File: config.mk
export PLATFORM = ihp-sg13g2
export DESIGN_NAME = vram_arbiter
export DESIGN_NICKNAME = d
export VERILOG_FILES = /design/src/rtl/vram_arbiter.sv
export SDC_FILE = /design/constraint.sdc
export NUM_CORES = 1
export LEC_CHECK = 0
export BUFFER_PORTS_ARGS = -buffer_cell sg13g2_buf_4
export CAP_MARGIN = 40
export CORE_UTILIZATION = 51
export CTS_CLUSTER_SIZE = 7
export DETAILED_ROUTE_END_ITERATION = 10
export GPL_TIMING_DRIVEN = 0
export PLACE_DENSITY = 0.83
export SETUP_SLACK_MARGIN = 0.2
export SYNTH_ARGS = -nofsm -noshare
export SYNTH_HDL_FRONTEND = slang
export SYNTH_SLANG_ARGS = --single-unit
File: constraint.sdc
create_clock -name clk -period 2.3 [get_ports clk]
set_input_delay 0.23 -clock clk [delete_from_list [all_inputs] [get_ports clk]]
set_output_delay 0.23 -clock clk [all_outputs]
set_load 0.05 [all_outputs]
File: src/rtl/vram_arbiter.sv
// VRAM arbiter: shares one single-port VRAM between the BG fetcher, the
// sprite fetcher and the CPU. One access in flight at a time, walked through
// IDLE -> ACCESS -> RESP. During pixel transfer (mode 3 with the LCD on) the
// CPU is locked out and gets a blocked completion instead of a real access.
module vram_arbiter #(
    parameter int          ADDR_W        = 13,
    parameter logic [7:0]  BLOCKED_RDATA = 8'hFF
) (
    input  logic              clk,
    input  logic              reset,
    input  logic              lcd_on,
    input  logic [1:0]        mode,
    input  logic              bg_req,
    input  logic [ADDR_W-1:0] bg_addr,
    output logic              bg_ack,
    output logic [7:0]        bg_rdata,
    input  logic              spr_req,
    input  logic [ADDR_W-1:0] spr_addr,
    output logic              spr_ack,
    output logic [7:0]        spr_rdata,
    input  logic              cpu_req,
    input  logic              cpu_we,
    input  logic [ADDR_W-1:0] cpu_addr,
    input  logic [7:0]        cpu_wdata,
    output logic              cpu_ack,
    output logic [7:0]        cpu_rdata,
    output logic              mem_re,
    output logic              mem_we,
    output logic [ADDR_W-1:0] mem_addr,
    output logic [7:0]        mem_wdata,
    input  logic [7:0]        mem_rdata
);

    typedef enum logic [1:0] {
        IDLE   = 2'd0,
        ACCESS = 2'd1,
        RESP   = 2'd2
    } state_t;

    typedef enum logic [1:0] {
        OWN_BG  = 2'd0,
        OWN_SPR = 2'd1,
        OWN_CPU = 2'd2
    } owner_t;

    state_t              state_q, state_d;
    owner_t              owner_q, owner_d;
    logic                we_q, we_d;
    logic                blk_q, blk_d;
    logic                bg_ack_q, bg_ack_d;
    logic                spr_ack_q, spr_ack_d;
    logic                cpu_ack_q, cpu_ack_d;
    logic [7:0]          bg_rdata_q, bg_rdata_d;
    logic [7:0]          spr_rdata_q, spr_rdata_d;
    logic [7:0]          cpu_rdata_q, cpu_rdata_d;
    logic                mem_re_q, mem_re_d;
    logic                mem_we_q, mem_we_d;
    logic [ADDR_W-1:0]   mem_addr_q, mem_addr_d;
    logic [7:0]          mem_wdata_q, mem_wdata_d;

    logic                gnt_vld_s;
    owner_t              gnt_own_s;
    logic                blk_s;
    logic                pix_xfer_s;

    assign pix_xfer_s = lcd_on & (mode == 2'd3);

    // Pick a winner among the live requests; blk_s flags a lone CPU request during pixel transfer.
    always_comb begin
        gnt_vld_s = 1'b0;
        gnt_own_s = OWN_BG;
        blk_s     = 1'b0;
        if (!lcd_on) begin
            // PPU fetchers are ignored with the LCD off; only the CPU can win.
            if (cpu_req) begin
                gnt_vld_s = 1'b1;
                gnt_own_s = OWN_CPU;
            end else begin
                gnt_vld_s = 1'b0;
            end
        end else if (pix_xfer_s) begin
            if (spr_req) begin
                gnt_vld_s = 1'b1;
                gnt_own_s = OWN_SPR;
            end else if (bg_req) begin
                gnt_vld_s = 1'b1;
                gnt_own_s = OWN_BG;
            end else if (cpu_req) begin
                blk_s = 1'b1;
            end else begin
                gnt_vld_s = 1'b0;
            end
        end else begin
            if (cpu_req) begin
                gnt_vld_s = 1'b1;
                gnt_own_s = OWN_CPU;
            end else if (spr_req) begin
                gnt_vld_s = 1'b1;
                gnt_own_s = OWN_SPR;
            end else if (bg_req) begin
                gnt_vld_s = 1'b1;
                gnt_own_s = OWN_BG;
            end else begin
                gnt_vld_s = 1'b0;
            end
        end
    end

    // Next-state and next-output logic for the IDLE/ACCESS/RESP sequencer.
    always_comb begin
        state_d     = state_q;
        owner_d     = owner_q;
        we_d        = we_q;
        blk_d       = blk_q;
        bg_ack_d    = 1'b0;
        spr_ack_d   = 1'b0;
        cpu_ack_d   = 1'b0;
        bg_rdata_d  = bg_rdata_q;
        spr_rdata_d = spr_rdata_q;
        cpu_rdata_d = cpu_rdata_q;
        mem_re_d    = 1'b0;
        mem_we_d    = 1'b0;
        mem_addr_d  = mem_addr_q;
        mem_wdata_d = mem_wdata_q;
        case (state_q)
            IDLE: begin
                if (gnt_vld_s) begin
                    // Latch the winner; the strobe register makes ACCESS the strobe cycle.
                    owner_d = gnt_own_s;
                    blk_d   = 1'b0;
                    state_d = ACCESS;
                    case (gnt_own_s)
                        OWN_BG: begin
                            mem_addr_d  = bg_addr;
                            mem_wdata_d = 8'h00;
                            we_d        = 1'b0;
                        end
                        OWN_SPR: begin
                            mem_addr_d  = spr_addr;
                            mem_wdata_d = 8'h00;
                            we_d        = 1'b0;
                        end
                        OWN_CPU: begin
                            mem_addr_d  = cpu_addr;
                            mem_wdata_d = cpu_wdata;
                            we_d        = cpu_we;
                        end
                        default: begin
                            mem_addr_d  = mem_addr_q;
                            mem_wdata_d = mem_wdata_q;
                            we_d        = 1'b0;
                        end
                    endcase
                    mem_re_d = ~we_d;
                    mem_we_d = we_d;
                end else if (blk_s) begin
                    // Blocked CPU access: skip the memory, complete in the next cycle.
                    owner_d   = OWN_CPU;
                    we_d      = cpu_we;
                    blk_d     = 1'b1;
                    cpu_ack_d = 1'b1;
                    state_d   = RESP;
                    if (!cpu_we) begin
                        cpu_rdata_d = BLOCKED_RDATA;
                    end else begin
                        cpu_rdata_d = cpu_rdata_q;
                    end
                end else begin
                    state_d = IDLE;
                end
            end
            ACCESS: begin
                // Ack is registered here so it is visible during RESP, alongside the read data.
                state_d = RESP;
                case (owner_q)
                    OWN_BG:  bg_ack_d  = 1'b1;
                    OWN_SPR: spr_ack_d = 1'b1;
                    OWN_CPU: cpu_ack_d = 1'b1;
                    default: bg_ack_d  = 1'b0;
                endcase
            end
            RESP: begin
                // Capture the VRAM byte into the owner's holding register.
                state_d = IDLE;
                if (!blk_q) begin
                    case (owner_q)
                        OWN_BG:  bg_rdata_d  = mem_rdata;
                        OWN_SPR: spr_rdata_d = mem_rdata;
                        OWN_CPU: begin
                            if (!we_q) begin
                                cpu_rdata_d = mem_rdata;
                            end else begin
                                cpu_rdata_d = cpu_rdata_q;
                            end
                        end
                        default: bg_rdata_d = bg_rdata_q;
                    endcase
                end else begin
                    cpu_rdata_d = cpu_rdata_q;
                end
            end
            default: begin
                state_d = IDLE;
            end
        endcase
    end

    // State and output registers with synchronous active-low reset.
    always_ff @(posedge clk) begin
        if (!reset) begin
            state_q     <= IDLE;
            owner_q     <= OWN_BG;
            we_q        <= 1'b0;
            blk_q       <= 1'b0;
            bg_ack_q    <= 1'b0;
            spr_ack_q   <= 1'b0;
            cpu_ack_q   <= 1'b0;
            bg_rdata_q  <= 8'h00;
            spr_rdata_q <= 8'h00;
            cpu_rdata_q <= 8'h00;
            mem_re_q    <= 1'b0;
            mem_we_q    <= 1'b0;
            mem_addr_q  <= '0;
            mem_wdata_q <= 8'h00;
        end else begin
            state_q     <= state_d;
            owner_q     <= owner_d;
            we_q        <= we_d;
            blk_q       <= blk_d;
            bg_ack_q    <= bg_ack_d;
            spr_ack_q   <= spr_ack_d;
            cpu_ack_q   <= cpu_ack_d;
            bg_rdata_q  <= bg_rdata_d;
            spr_rdata_q <= spr_rdata_d;
            cpu_rdata_q <= cpu_rdata_d;
            mem_re_q    <= mem_re_d;
            mem_we_q    <= mem_we_d;
            mem_addr_q  <= mem_addr_d;
            mem_wdata_q <= mem_wdata_d;
        end
    end

    // During RESP the VRAM byte is already on mem_rdata, so forward it while ack is high.
    assign bg_rdata  = (state_q == RESP && owner_q == OWN_BG  && !blk_q) ? mem_rdata : bg_rdata_q;
    assign spr_rdata = (state_q == RESP && owner_q == OWN_SPR && !blk_q) ? mem_rdata : spr_rdata_q;
    assign cpu_rdata = (state_q == RESP && owner_q == OWN_CPU && !blk_q && !we_q) ? mem_rdata : cpu_rdata_q;

    assign bg_ack    = bg_ack_q;
    assign spr_ack   = spr_ack_q;
    assign cpu_ack   = cpu_ack_q;
    assign mem_re    = mem_re_q;
    assign mem_we    = mem_we_q;
    assign mem_addr  = mem_addr_q;
    assign mem_wdata = mem_wdata_q;

endmodule

==> results of run 1 <==
-- layer usage --
layer	global-route usage (%)	up-vias
Metal1	-	1354
Metal2	25.8	1163
Metal3	14.3	102
Metal4	0.0265	2
Metal5	0	-
-- critical path, delay by kind of cell, from the launching register on --
kind,cells,cell delay [ns]
and+or+nand+nor,3,0.59
AOI/OAI and AO/OA,1,0.06
buffers and inverters,3,0.52
DFF,1,0.25
-- final cells by class --
cell class / instances / area (um^2)
sequential: 56 / 2740
timing repair buffer: 129 / 1750
buffer: 20 / 160
inverter: 25 / 136
tie: 56 / 406
clock buffer: 9 / 131
multi-input combinational: 169 / 1880
fill: 407 / 2050
-- stage by stage --
step           cell area (um^2)  hold WS [ns]  util (%)  cells  worst slack (ns)
2_1_floorplan              5320         0.271         -    326              1.03
3_3_place_gp               6950         0.282      75.1    438             0.848
3_5_place_dp               7070         0.286      76.4    455             0.672
4_1_cts                    7200         0.155      77.8    464             0.410
5_1_grt                    7200         0.148      77.8    464             0.202
6_report                   7200         0.164      77.8    464             0.405
-- cell families (layout without fill, tap and decap cells) --
logic type      Yosys count  count (layout)  share of synthesized area [%]
flops                    56              56                           55.7
simple gates             71              71                           13.7
other cells               1              56                          0.147
buf+inv                  45             183                           6.01
compound gates           82              82                           18.0
mux                      16              16                           6.41
-- path summary, 6_finish.rpt --
path	cells after the start	to	startpoint
max	7	cpu_rdata[6]	owner_q[1]
min	3	mem_wdata[7]	cpu_wdata[7]
max reg2reg	9	mem_addr[8]	state_q[1]
min reg2reg	2	cpu_rdata_q[6]	cpu_rdata_q[6]
-- registers in the layout, indices dropped and copies added (netlist names) --
signal	count
bg_ack	1
bg_rdata_q	8
blk_q	1
cpu_ack	1
cpu_rdata_q	8
mem_addr	13
mem_re	1
mem_wdata	8
mem_we	1
owner_q	2
spr_ack	1
spr_rdata_q	8
state_q	2
we_q	1
-- cells in the final DEF, fill, tap and decap left out --
master    instances
a21oi_2           1
and4_1            1
inv_1            25
buf_2             4
mux2_1            2
a221oi_1         16
and3_1            2
nor4_2            3
nor3_1            2
tiehi            56
and2_1           20
buf_4           122
a22oi_1          27
o21ai_1          17
nand2b_2          1
nand3b_1          1
nand2b_1          2
nand3_1          12
nand4_1           3
buf_1            32
a21oi_1          21
dfrbpq_1         56
nand2_1          19
nor2_1            3
or4_1             1
mux2_2           14
nor2_2            1
-- report_power, final --
| part | internal, mW | switching [mW] | total (mW) |
|---|---|---|---|
| sequential | 1.38 | 0.0192 | 1.40 |
| combinational | 0.163 | 0.223 | 0.386 |
| clock | 0.144 | 0.197 | 0.341 |
| total | 1.69 | 0.438 | 2.13 |
==> results.md, run 1 <==
- CTS Root Cell: buf_4
- Syn Area/Cell: around 18 um^2
- Initial antenna violation count: 0
- Post-Syn Instances: 271
- DRC Markers: 0
- Final setup violation count: 0
- Total Die Area: 17800 um^2
- Sequential fraction of the synthesis area: 55.7%
- Drt wl/cell: 26.7 um
- Tot Pwr: 2.13 mW
- Fin crit share: between 80% and 90%
- Hold Path Class: in2reg
- Metal4 Wirelength: 484 um
- Final RePlAce weighted congestion: 0.585
- Top-area cell type share of the netlist area: 55.7%
- Num rows: 25
- Synthesized area: 4920 um^2
- Starting Density: 53.2%
- Port Buf Inserts: 112
- Dpl hpwl: 10.3 mm
- Worst endpoint required time: approximately 2.1 ns
- Die height: roughly 130 um
- Total grt overflow: 0
- Via count: 2621
- Fmax: 528 MHz
- Setup CP Type: reg2out
- Power Dens Cells: 295 nW/um^2
- Crit path DAT: 1.66 ns
- CP max stage delay: between 0.3 and 0.4 ns
- Postcts setup bufs: 0
- Slowest CP cell: nor4_2
- Most frequent cell after synthesis: dfrbpq_1
- Initial DRC count: 220
- Htree depth: 3
- Most used DFF post-synth: dfrbpq_1
- WL Metal2: 6.59 mm
- Clock transition at the registers of the reported paths: 0.05 ns
- DRT Pass-1 Iters: 5
- Nets: 530
- #FFs+latches synth: 56
- Fin. Hold Viols: 0
- Worst Setup End Kind: output port
- Largest net degree at the start of global routing: 9
- Maxcap violations: 0
- Skew-Pair Late Insertion Delay: 0.24 ns
- Vias in the first global route: 2710
- Peak VDD IR: roughly 2400 uV
- DRT Wirelength: between 10 and 15 mm
- Final min period: 1.89 ns
- CTS Hold Bufs: 0
- Chip width: 133 um
- Max layer used: Metal5
- Clock Tree Buf Depth: 2
- Top post-synthesis cells by count: dfrbpq_1, a22oi_1, inv_1, a21oi_1, and2_1
- CP max FO: 8
- R2R setup slack: 0.81 ns
- Gr usage total: 9.68%
- P_leak: 179 nW
- YS warnings: 1
- Core ar.: 9250 um^2
- First-pass GRT wire length: ~19 mm
- Yosys cell types: 27
- Clk_skew: 0.00709 ns
- Slew Viols, Final: 0
- Final ANT Viol Nets: 0
- Cell taking the most area after synthesis: dfrbpq_1
- Crit path cell chain: nand2b_1 -> nor4_2 -> buf_2 -> buf_1 -> nand2_1 -> o21ai_1 -> buf_4
- Worst slew margin: 75.7%
- Area Overhead vs Synth: 46.3%
- DR vias/cell: between 5 and 6
- CTS Sinks: 56
- CTS resizes: 0
- Pins over their fanout limit: 0
- RSZ-0062 raised after global routing: no
- Ant. Diodes: 0
- Total CTS buffers: 9
- Tap cells: 0
- Share of layout cells above drive strength 1: 31.5%
- # IOs: 114
- CTS tree: done
- Setup tns final: 0 ns
- Outcome: finished clean
- Synth area leaders: dfrbpq_1, a22oi_1, mux2_2
- Metal3 Routed Length: 5.34 mm
- Measured slew at the worst slew-check pin: 0.609 ns
- CP startpoint kind: flop
No activity file was read; power rests on OpenSTA's default activity.
==> run 2, diff against run 1 <==
--- a/config.mk
+++ b/config.mk
@@ -7,11 +7,11 @@
 export LEC_CHECK = 0
 export BUFFER_PORTS_ARGS = -buffer_cell sg13g2_buf_4
 export CAP_MARGIN = 40
-export CORE_UTILIZATION = 51
+export CORE_UTILIZATION = 45
 export CTS_CLUSTER_SIZE = 7
 export DETAILED_ROUTE_END_ITERATION = 10
 export GPL_TIMING_DRIVEN = 0
-export PLACE_DENSITY = 0.83
+export PLACE_DENSITY = 0.77
 export SETUP_SLACK_MARGIN = 0.2
 export SYNTH_ARGS = -nofsm -noshare
 export SYNTH_HDL_FRONTEND = slang
==> constraint.sdc (replaced) <==
create_clock -name clk -period 1.74 [get_ports clk]
set_input_delay 0.174 -clock clk [delete_from_list [all_inputs] [get_ports clk]]
set_output_delay 0.174 -clock clk [all_outputs]
set_load 0.05 [all_outputs]
==> run 2 against run 1 <==
Net effect: via count is 1.9% lower; first-iteration DRC count decreased by 39%; setup slack got worse by 0.14 ns; critical path type is now reg2reg; critical endpoint is now mem_addr[4].
==> results.md, run 2 (same netlist as run 1, synthesis figures left out) <==
- Outcome: finished clean (unchanged)
- Via count: 2571 (was 2621)
- Pins over their fanout limit: 0 (unchanged)
- Dpl hpwl: 10.1 mm (was 10.3 mm)
- Clock transition at the registers of the reported paths: 0.05 ns (about the same)
- Metal3 Usage GRT: 13.5% (was 14.3%)
- # IOs: 114 (unchanged)
- Clock Tree Buf Depth: 2 (unchanged)
- Die height: 140 um (was 133 um)
- Starting Density: 46.3% (was 53.2%)
- Peak VDD IR: 4580 uV (was 2350 uV)
- Worst slew margin: 89.7% (was 75.7%)
- Measured slew at the worst slew-check pin: 0.259 ns (was 0.609 ns)
- Chip width: 140 um (was 133 um)
- GR Metal2 Demand/Resource: 22.7% (was 25.8%)
- Leading cell type in the layout, fill and taps excluded: buf_4 (unchanged)
- Largest net degree at the start of global routing: 9 (unchanged)
- Core ar.: 10600 um^2 (was 9250 um^2)
- Share of layout cells above drive strength 1: 33.0% (was 31.5%)
- First-pass GRT wire length: 19.0 mm (was 18.9 mm)
- Gr usage total: 8.76% (was 9.68%)
- Skew-Pair Late Insertion Delay: 0.23 ns (was 0.24 ns)
- Largest register FFs: 13 (unchanged)
- Crit path DAT: 1.57 ns (was 1.66 ns)
- DR vias/cell: 5.47 (was 5.65)
- Setup CP Type: reg2reg (was reg2out)
- Final ANT Viol Nets: 0 (unchanged)
- DRT Wirelength: 12.2 mm (was 12.4 mm)
- Vias in the first global route: 2738 (was 2710)
- Total Die Area: 19500 um^2 (was 17800 um^2)
- RSZ-0062 raised after global routing: no (unchanged)
- Num rows: 27 (was 25)
- Commonest non-fill, non-tap cells in the layout: buf_4, tiehi, dfrbpq_1 (was buf_4, dfrbpq_1, tiehi)
- CTS Sinks: 56 (unchanged)
- Fin crit share: 84.8%
- Worst Setup End Kind: flop (was output port)
- Final min period: between 1 and 1.5 ns
- Worst endpoint required time: 1.83 ns (was 2.07 ns)
- Power Dens Cells: 386 nW/um^2 (was 295 nW/um^2)
- Htree depth: 3 (unchanged)
- Area Overhead vs Synth: 48.3% (was 46.3%)
- Hold Path Class: in2reg (unchanged)
- Hold WS: 0.106 ns (was 0.164 ns)
- DRC Markers: 0 (unchanged)
- Final RePlAce weighted congestion: 0.554 (was 0.585)
- Nets: 536 (was 530)
- Setup tns final: 0 ns (unchanged)
- GR Util Metal4: 0% (was 0.0265%)
- Fmax: roughly 680 MHz
- Slew Viols, Final: 0 (unchanged)
- Fin worst setup slack: 0.264 ns (was 0.405 ns)
- Final setup violation count: 0 (unchanged)
- Utilization after layout: 68.7% (was 77.8%)
- Tot Pwr: 2.82 mW (was 2.13 mW)
- Ant. Diodes: 0 (unchanged)
- Maxcap violations: 0 (unchanged)
- Layer with the highest usage: Metal2 (unchanged)
- Port Buf Inserts: 112 (unchanged)
- Total grt overflow: 0 (unchanged)
- Initial antenna violation count: 0 (unchanged)
- Fillcell total: 526 (was 407)
- DRT Pass-1 Iters: 4 (was 5)
- Total CTS buffers: 9 (unchanged)
- Clk_skew: 0.00501 ns (was 0.00709 ns)
- P_leak: 258 nW (was 179 nW)
- FF/Latch Area: 2750 um^2 (was 2740 um^2)
- Fin. Hold Viols: 0 (unchanged)
- CTS tree: done (unchanged)
- Tap cells: 0 (unchanged)
- CP max FO: 8 (unchanged)
- Initial DRC count: 134 (was 220)
- Pre-CTS WS: 0.130 ns (was 0.672 ns)
- Multi-input logic area: 1880 um^2 (about the same)
- CP startpoint kind: flop (unchanged)
- CTS Root Cell: buf_4 (unchanged)
- Drt wl/cell: 26.0 um (was 26.7 um)
-- run 2: cell count changes in the layout (fill, tap and decap cells not counted), sizes merged --
| cell | change |
|---|---|
| buf | +6 |
-- run 2: routing by layer --
metal	part of all wire [%]	routed length (um)	vias to the layer above
Metal5	0.065	8	-
Metal4	1.9	237	2
Metal3	44	5390	42
Metal2	54	6600	1161
Metal1	-	-	1366
-- run 2: worst paths after layout --
check | start | to | slack, ns | cells after the start
max reg2reg | state_q[1] | mem_addr[4] | 0.26 | 9
min reg2reg | cpu_rdata_q[5] | cpu_rdata_q[5] | 0.30 | 2
max | state_q[1] | mem_addr[4] | 0.26 | 9
min | cpu_we | mem_re | 0.11 | 2
-- run 2: worst max-delay path, stage by stage (launching register included) --
cell and delay, ns:
dfrbpq_1 0.21, nor2_2 0.14, nand3b_1 0.12, buf_2 0.10
buf_1 0.15, and2_1 0.10, buf_1 0.11, buf_4 0.11
buf_2 0.12, a221oi_1 0.17
-- run 2: power by group --
part | total [mW] | switching [mW] | internal [mW]
logic | 0.517 | 0.295 | 0.222
clock network | 0.450 | 0.259 | 0.191
registers | 1.85 | 0.0263 | 1.83
-- run 2: layout make-up --
cell class	count	area share [%]
buffer	20	2.19
clock buffer	9	1.79
inverter	25	1.86
multi-input combinational	169	25.8
sequential	56	37.6
tie	56	5.57
timing repair buffer	135	25.2
-- run 2: what timing repair did --
action                     in CTS  in global routing
hold buffers                    0                  0
resized for setup               1                  7
pin swaps                       3                  1
setup buffers                   3                  3
setup endpoints to repair      24                 16
-- run 2: per-stage QoR --
| stage | cell area [um^2] | instances |
|---|---|---|
| after global routing | 7300 | 470 |
| after detailed placement | 7070 | 455 |
| after global placement | 6950 | 438 |
| after floorplan | 5320 | 326 |
| after CTS | 7260 | 467 |
| final | 7300 | 470 |
==> run 3, diff against run 2 <==
--- a/config.mk
+++ b/config.mk
@@ -7,11 +7,11 @@
 export LEC_CHECK = 0
 export BUFFER_PORTS_ARGS = -buffer_cell sg13g2_buf_4
 export CAP_MARGIN = 40
-export CORE_UTILIZATION = 45
+export CORE_UTILIZATION = 50
 export CTS_CLUSTER_SIZE = 7
 export DETAILED_ROUTE_END_ITERATION = 10
 export GPL_TIMING_DRIVEN = 0
-export PLACE_DENSITY = 0.77
+export PLACE_DENSITY = 0.82
 export SETUP_SLACK_MARGIN = 0.2
 export SYNTH_ARGS = -nofsm -noshare
 export SYNTH_HDL_FRONTEND = slang
==> constraint.sdc (replaced) <==
create_clock -name clk -period 1.41 [get_ports clk]
set_input_delay 0.141 -clock clk [delete_from_list [all_inputs] [get_ports clk]]
set_output_delay 0.141 -clock clk [all_outputs]
set_load 0.05 [all_outputs]
==> run 3 against run 2 <==
Net effect: the run now ends with setup timing unresolved; via count up 11%; first-iteration DRC count up 16%; combinational power up 47%; count of clock-buffer cells in the layout unchanged; sequential power up 23%; fmax up 2.5%; register-to-register slack worse by 0.29 ns.
==> results.md, run 3 (same netlist as run 1, synthesis figures left out) <==
- Clk pwr share: 15.5% (was 15.9%)
- Skew-Pair Late Insertion Delay: 0.23 ns (about the same)
- Htree depth: 3 (unchanged)
- CTS Root Cell: buf_4 (unchanged)
- Fin worst setup slack: -0.0297 ns (was 0.264 ns)
- Crit path DAT: 1.55 ns (was 1.57 ns)
- Pins over their fanout limit: 0 (unchanged)
- Num rows: 25 (was 27)
- CTS tree: done (unchanged)
- Peak VDD IR: 9230 uV (was 4580 uV)
- Die height: 134 um (was 140 um)
- Total CTS buffers: 9 (unchanged)
- Total Die Area: 18000 um^2 (was 19500 um^2)
- P_leak: 160 nW (was 258 nW)
- Area Overhead vs Synth: 63.8% (was 48.3%)
- Total grt overflow: 0 (unchanged)
- Initial DRC count: 156 (was 134)
- Tap cells: 0 (unchanged)
- Commonest non-fill, non-tap cells in the layout: buf_4, buf_1, tiehi (was buf_4, tiehi, dfrbpq_1)
- Maxcap violations: 0 (unchanged)
- Core ar.: 9340 um^2 (was 10600 um^2)
- Switching pwr: 0.750 mW (was 0.580 mW)
- Nets: 583 (was 536)
- Utilization after layout: 86.3% (was 68.7%)
- Vias in the first global route: 2953 (was 2738)
- DRT Pass-1 Iters: 5 (was 4)
- Worst endpoint required time: 1.52 ns (was 1.83 ns)
- Final min period: 1.44 ns (was 1.48 ns)
- Final RePlAce weighted congestion: 0.574 (was 0.554)
- Largest register FFs: 13 (unchanged)
- R2R cell count: 12 (was 9)
- Fin. Hold Viols: 0 (unchanged)
- Fin crit share: 102% (was 84.8%)
- Final ANT Viol Nets: 0 (unchanged)
- Initial antenna violation count: 0 (unchanged)
- DR vias/cell: 5.54 (was 5.47)
- CTS Sinks: 56 (unchanged)
- CP max FO: 8 (unchanged)
- # IOs: 114 (unchanged)
- Worst slew margin: 90.1% (was 89.7%)
- Fillcell total: 324 (was 526)
- Clock Tree Buf Depth: 2 (unchanged)
- Register share of total power: 63.4% (was 65.7%)
- Slew Viols, Final: 0 (unchanged)
- Largest net degree at the start of global routing: 9 (unchanged)
- Setup CP Type: reg2reg (unchanged)
- First-pass GRT wire length: 20.2 mm (was 19.0 mm)
- Starting Density: 52.7% (was 46.3%)
- Clk_skew: 0.00495 ns (was 0.00501 ns)
- Cells on Worst Hold Path: 3 (was 2)
- DRT Wirelength: 13.3 mm (was 12.2 mm)
- Outcome: finished with violations (was finished clean)
- Gr usage total: 10.1% (was 8.76%)
- P_int: 2.85 mW (was 2.24 mW)
- DRC Markers: 0 (unchanged)
- Leading cell type in the layout, fill and taps excluded: buf_4 (unchanged)
- Measured slew at the worst slew-check pin: 0.248 ns (was 0.259 ns)
- Chip width: 134 um (was 140 um)
- Logic gate share of total power: 21.1% (was 18.3%)
- Ant. Diodes: 0 (unchanged)
- CP startpoint kind: flop (unchanged)
- Clock transition at the registers of the reported paths: 0.05 ns (about the same)
- Via count: 2862 (was 2571)
- Worst Setup End Kind: flop (unchanged)
- CTS Hold Bufs: 0 (unchanged)
- Power Dens Cells: 447 nW/um^2 (was 386 nW/um^2)
- Port Buf Inserts: 112 (unchanged)
- RSZ-0062 raised after global routing: yes (was no)
- Hold Path Class: in2reg (unchanged)
- Final setup violation count: 1 (was 0)
- Tot Pwr: 3.61 mW (was 2.82 mW)
- Sw Share: 20.8% (was 20.6%)
- Violated checks: setup timing
- Drt wl/cell: 25.8 um (was 26.0 um)
- Hold WS: 0.0819 ns (was 0.106 ns)
- Dpl hpwl: 9.92 mm (was 10.1 mm)
- Fmax: 695 MHz (was 677 MHz)
- Share of layout cells above drive strength 1: 35.6% (was 33.0%)
[run 3: changes by cell type in the layout (fill, tap and decap cells not counted), sizes merged]
cell	change
buf	+47
[run 3: final cells by class]
class                           instances  area, um^2  area share, %
Tie cell                               56         406           5.04
Multi-Input combinational cell        169        1920           23.8
Sequential cell                        56        2750           34.1
Clock buffer                            9         131           1.62
Timing Repair Buffer                  182        2490           30.8
Inverter                               25         136           1.69
Buffer                                 20         238           2.95
[run 3: power by group through the flow]
stage	sequential (mW)	clock (mW)	combinational (mW)
2_1_floorplan	2.41	0	0.237
3_3_place_gp	2.31	0	0.594
3_5_place_dp	2.32	0	0.621
4_1_cts	2.28	0.571	0.695
5_1_grt	2.29	0.628	0.811
6_report	2.28	0.558	0.762
[run 3: metal layers]
metal	global-route usage [%]	vias up	wire length [um]
Metal3	15.2	78	5610
Metal1	-	1461	-
Metal2	26.6	1321	7220
Metal4	0	2	481
Metal5	0	-	11
[run 3: through the flow]
| stage | setup WS [ns] | std cells | instance area (um^2) | setup TNS (ns) |
|---|---|---|---|---|
| 6_report | -0.0297 | 517 | 8070 | -0.0297 |
| 5_1_grt | -0.0852 | 517 | 8070 | -0.704 |
| 3_5_place_dp | -0.164 | 455 | 7080 | -1.73 |
| 3_3_place_gp | -0.0237 | 438 | 6950 | -0.165 |
| 2_1_floorplan | 0.195 | 326 | 5330 | 0 |
| 4_1_cts | 0.0564 | 496 | 7790 | 0 |
[run 3: worst paths after layout]
check                 start              to  slack, ns
max reg2reg      owner_q[0]  cpu_rdata_q[2]      -0.03
max              owner_q[0]  cpu_rdata_q[2]      -0.03
min reg2reg  cpu_rdata_q[0]  cpu_rdata_q[0]       0.30
min            cpu_wdata[4]    mem_wdata[4]       0.08
[run 3: what timing repair did]
action                                  CTS  global route
resized for setup                        51            16
endpoints found under the setup margin   62            48
pin swaps                                17            18
setup buffers                            32            21
gates cloned                              0             0
[run 3: worst max-delay path, stage by stage, from the launching register on]
cell	delay, ns
dfrbpq_2	0.20
nand2b_2	0.12
buf_2	0.09
buf_1	0.07
buf_2	0.08
buf_2	0.07
buf_2	0.07
buf_1	0.06
buf_2	0.08
or4_1	0.19
buf_8	0.11
o21ai_1	0.13
a21oi_1	0.06
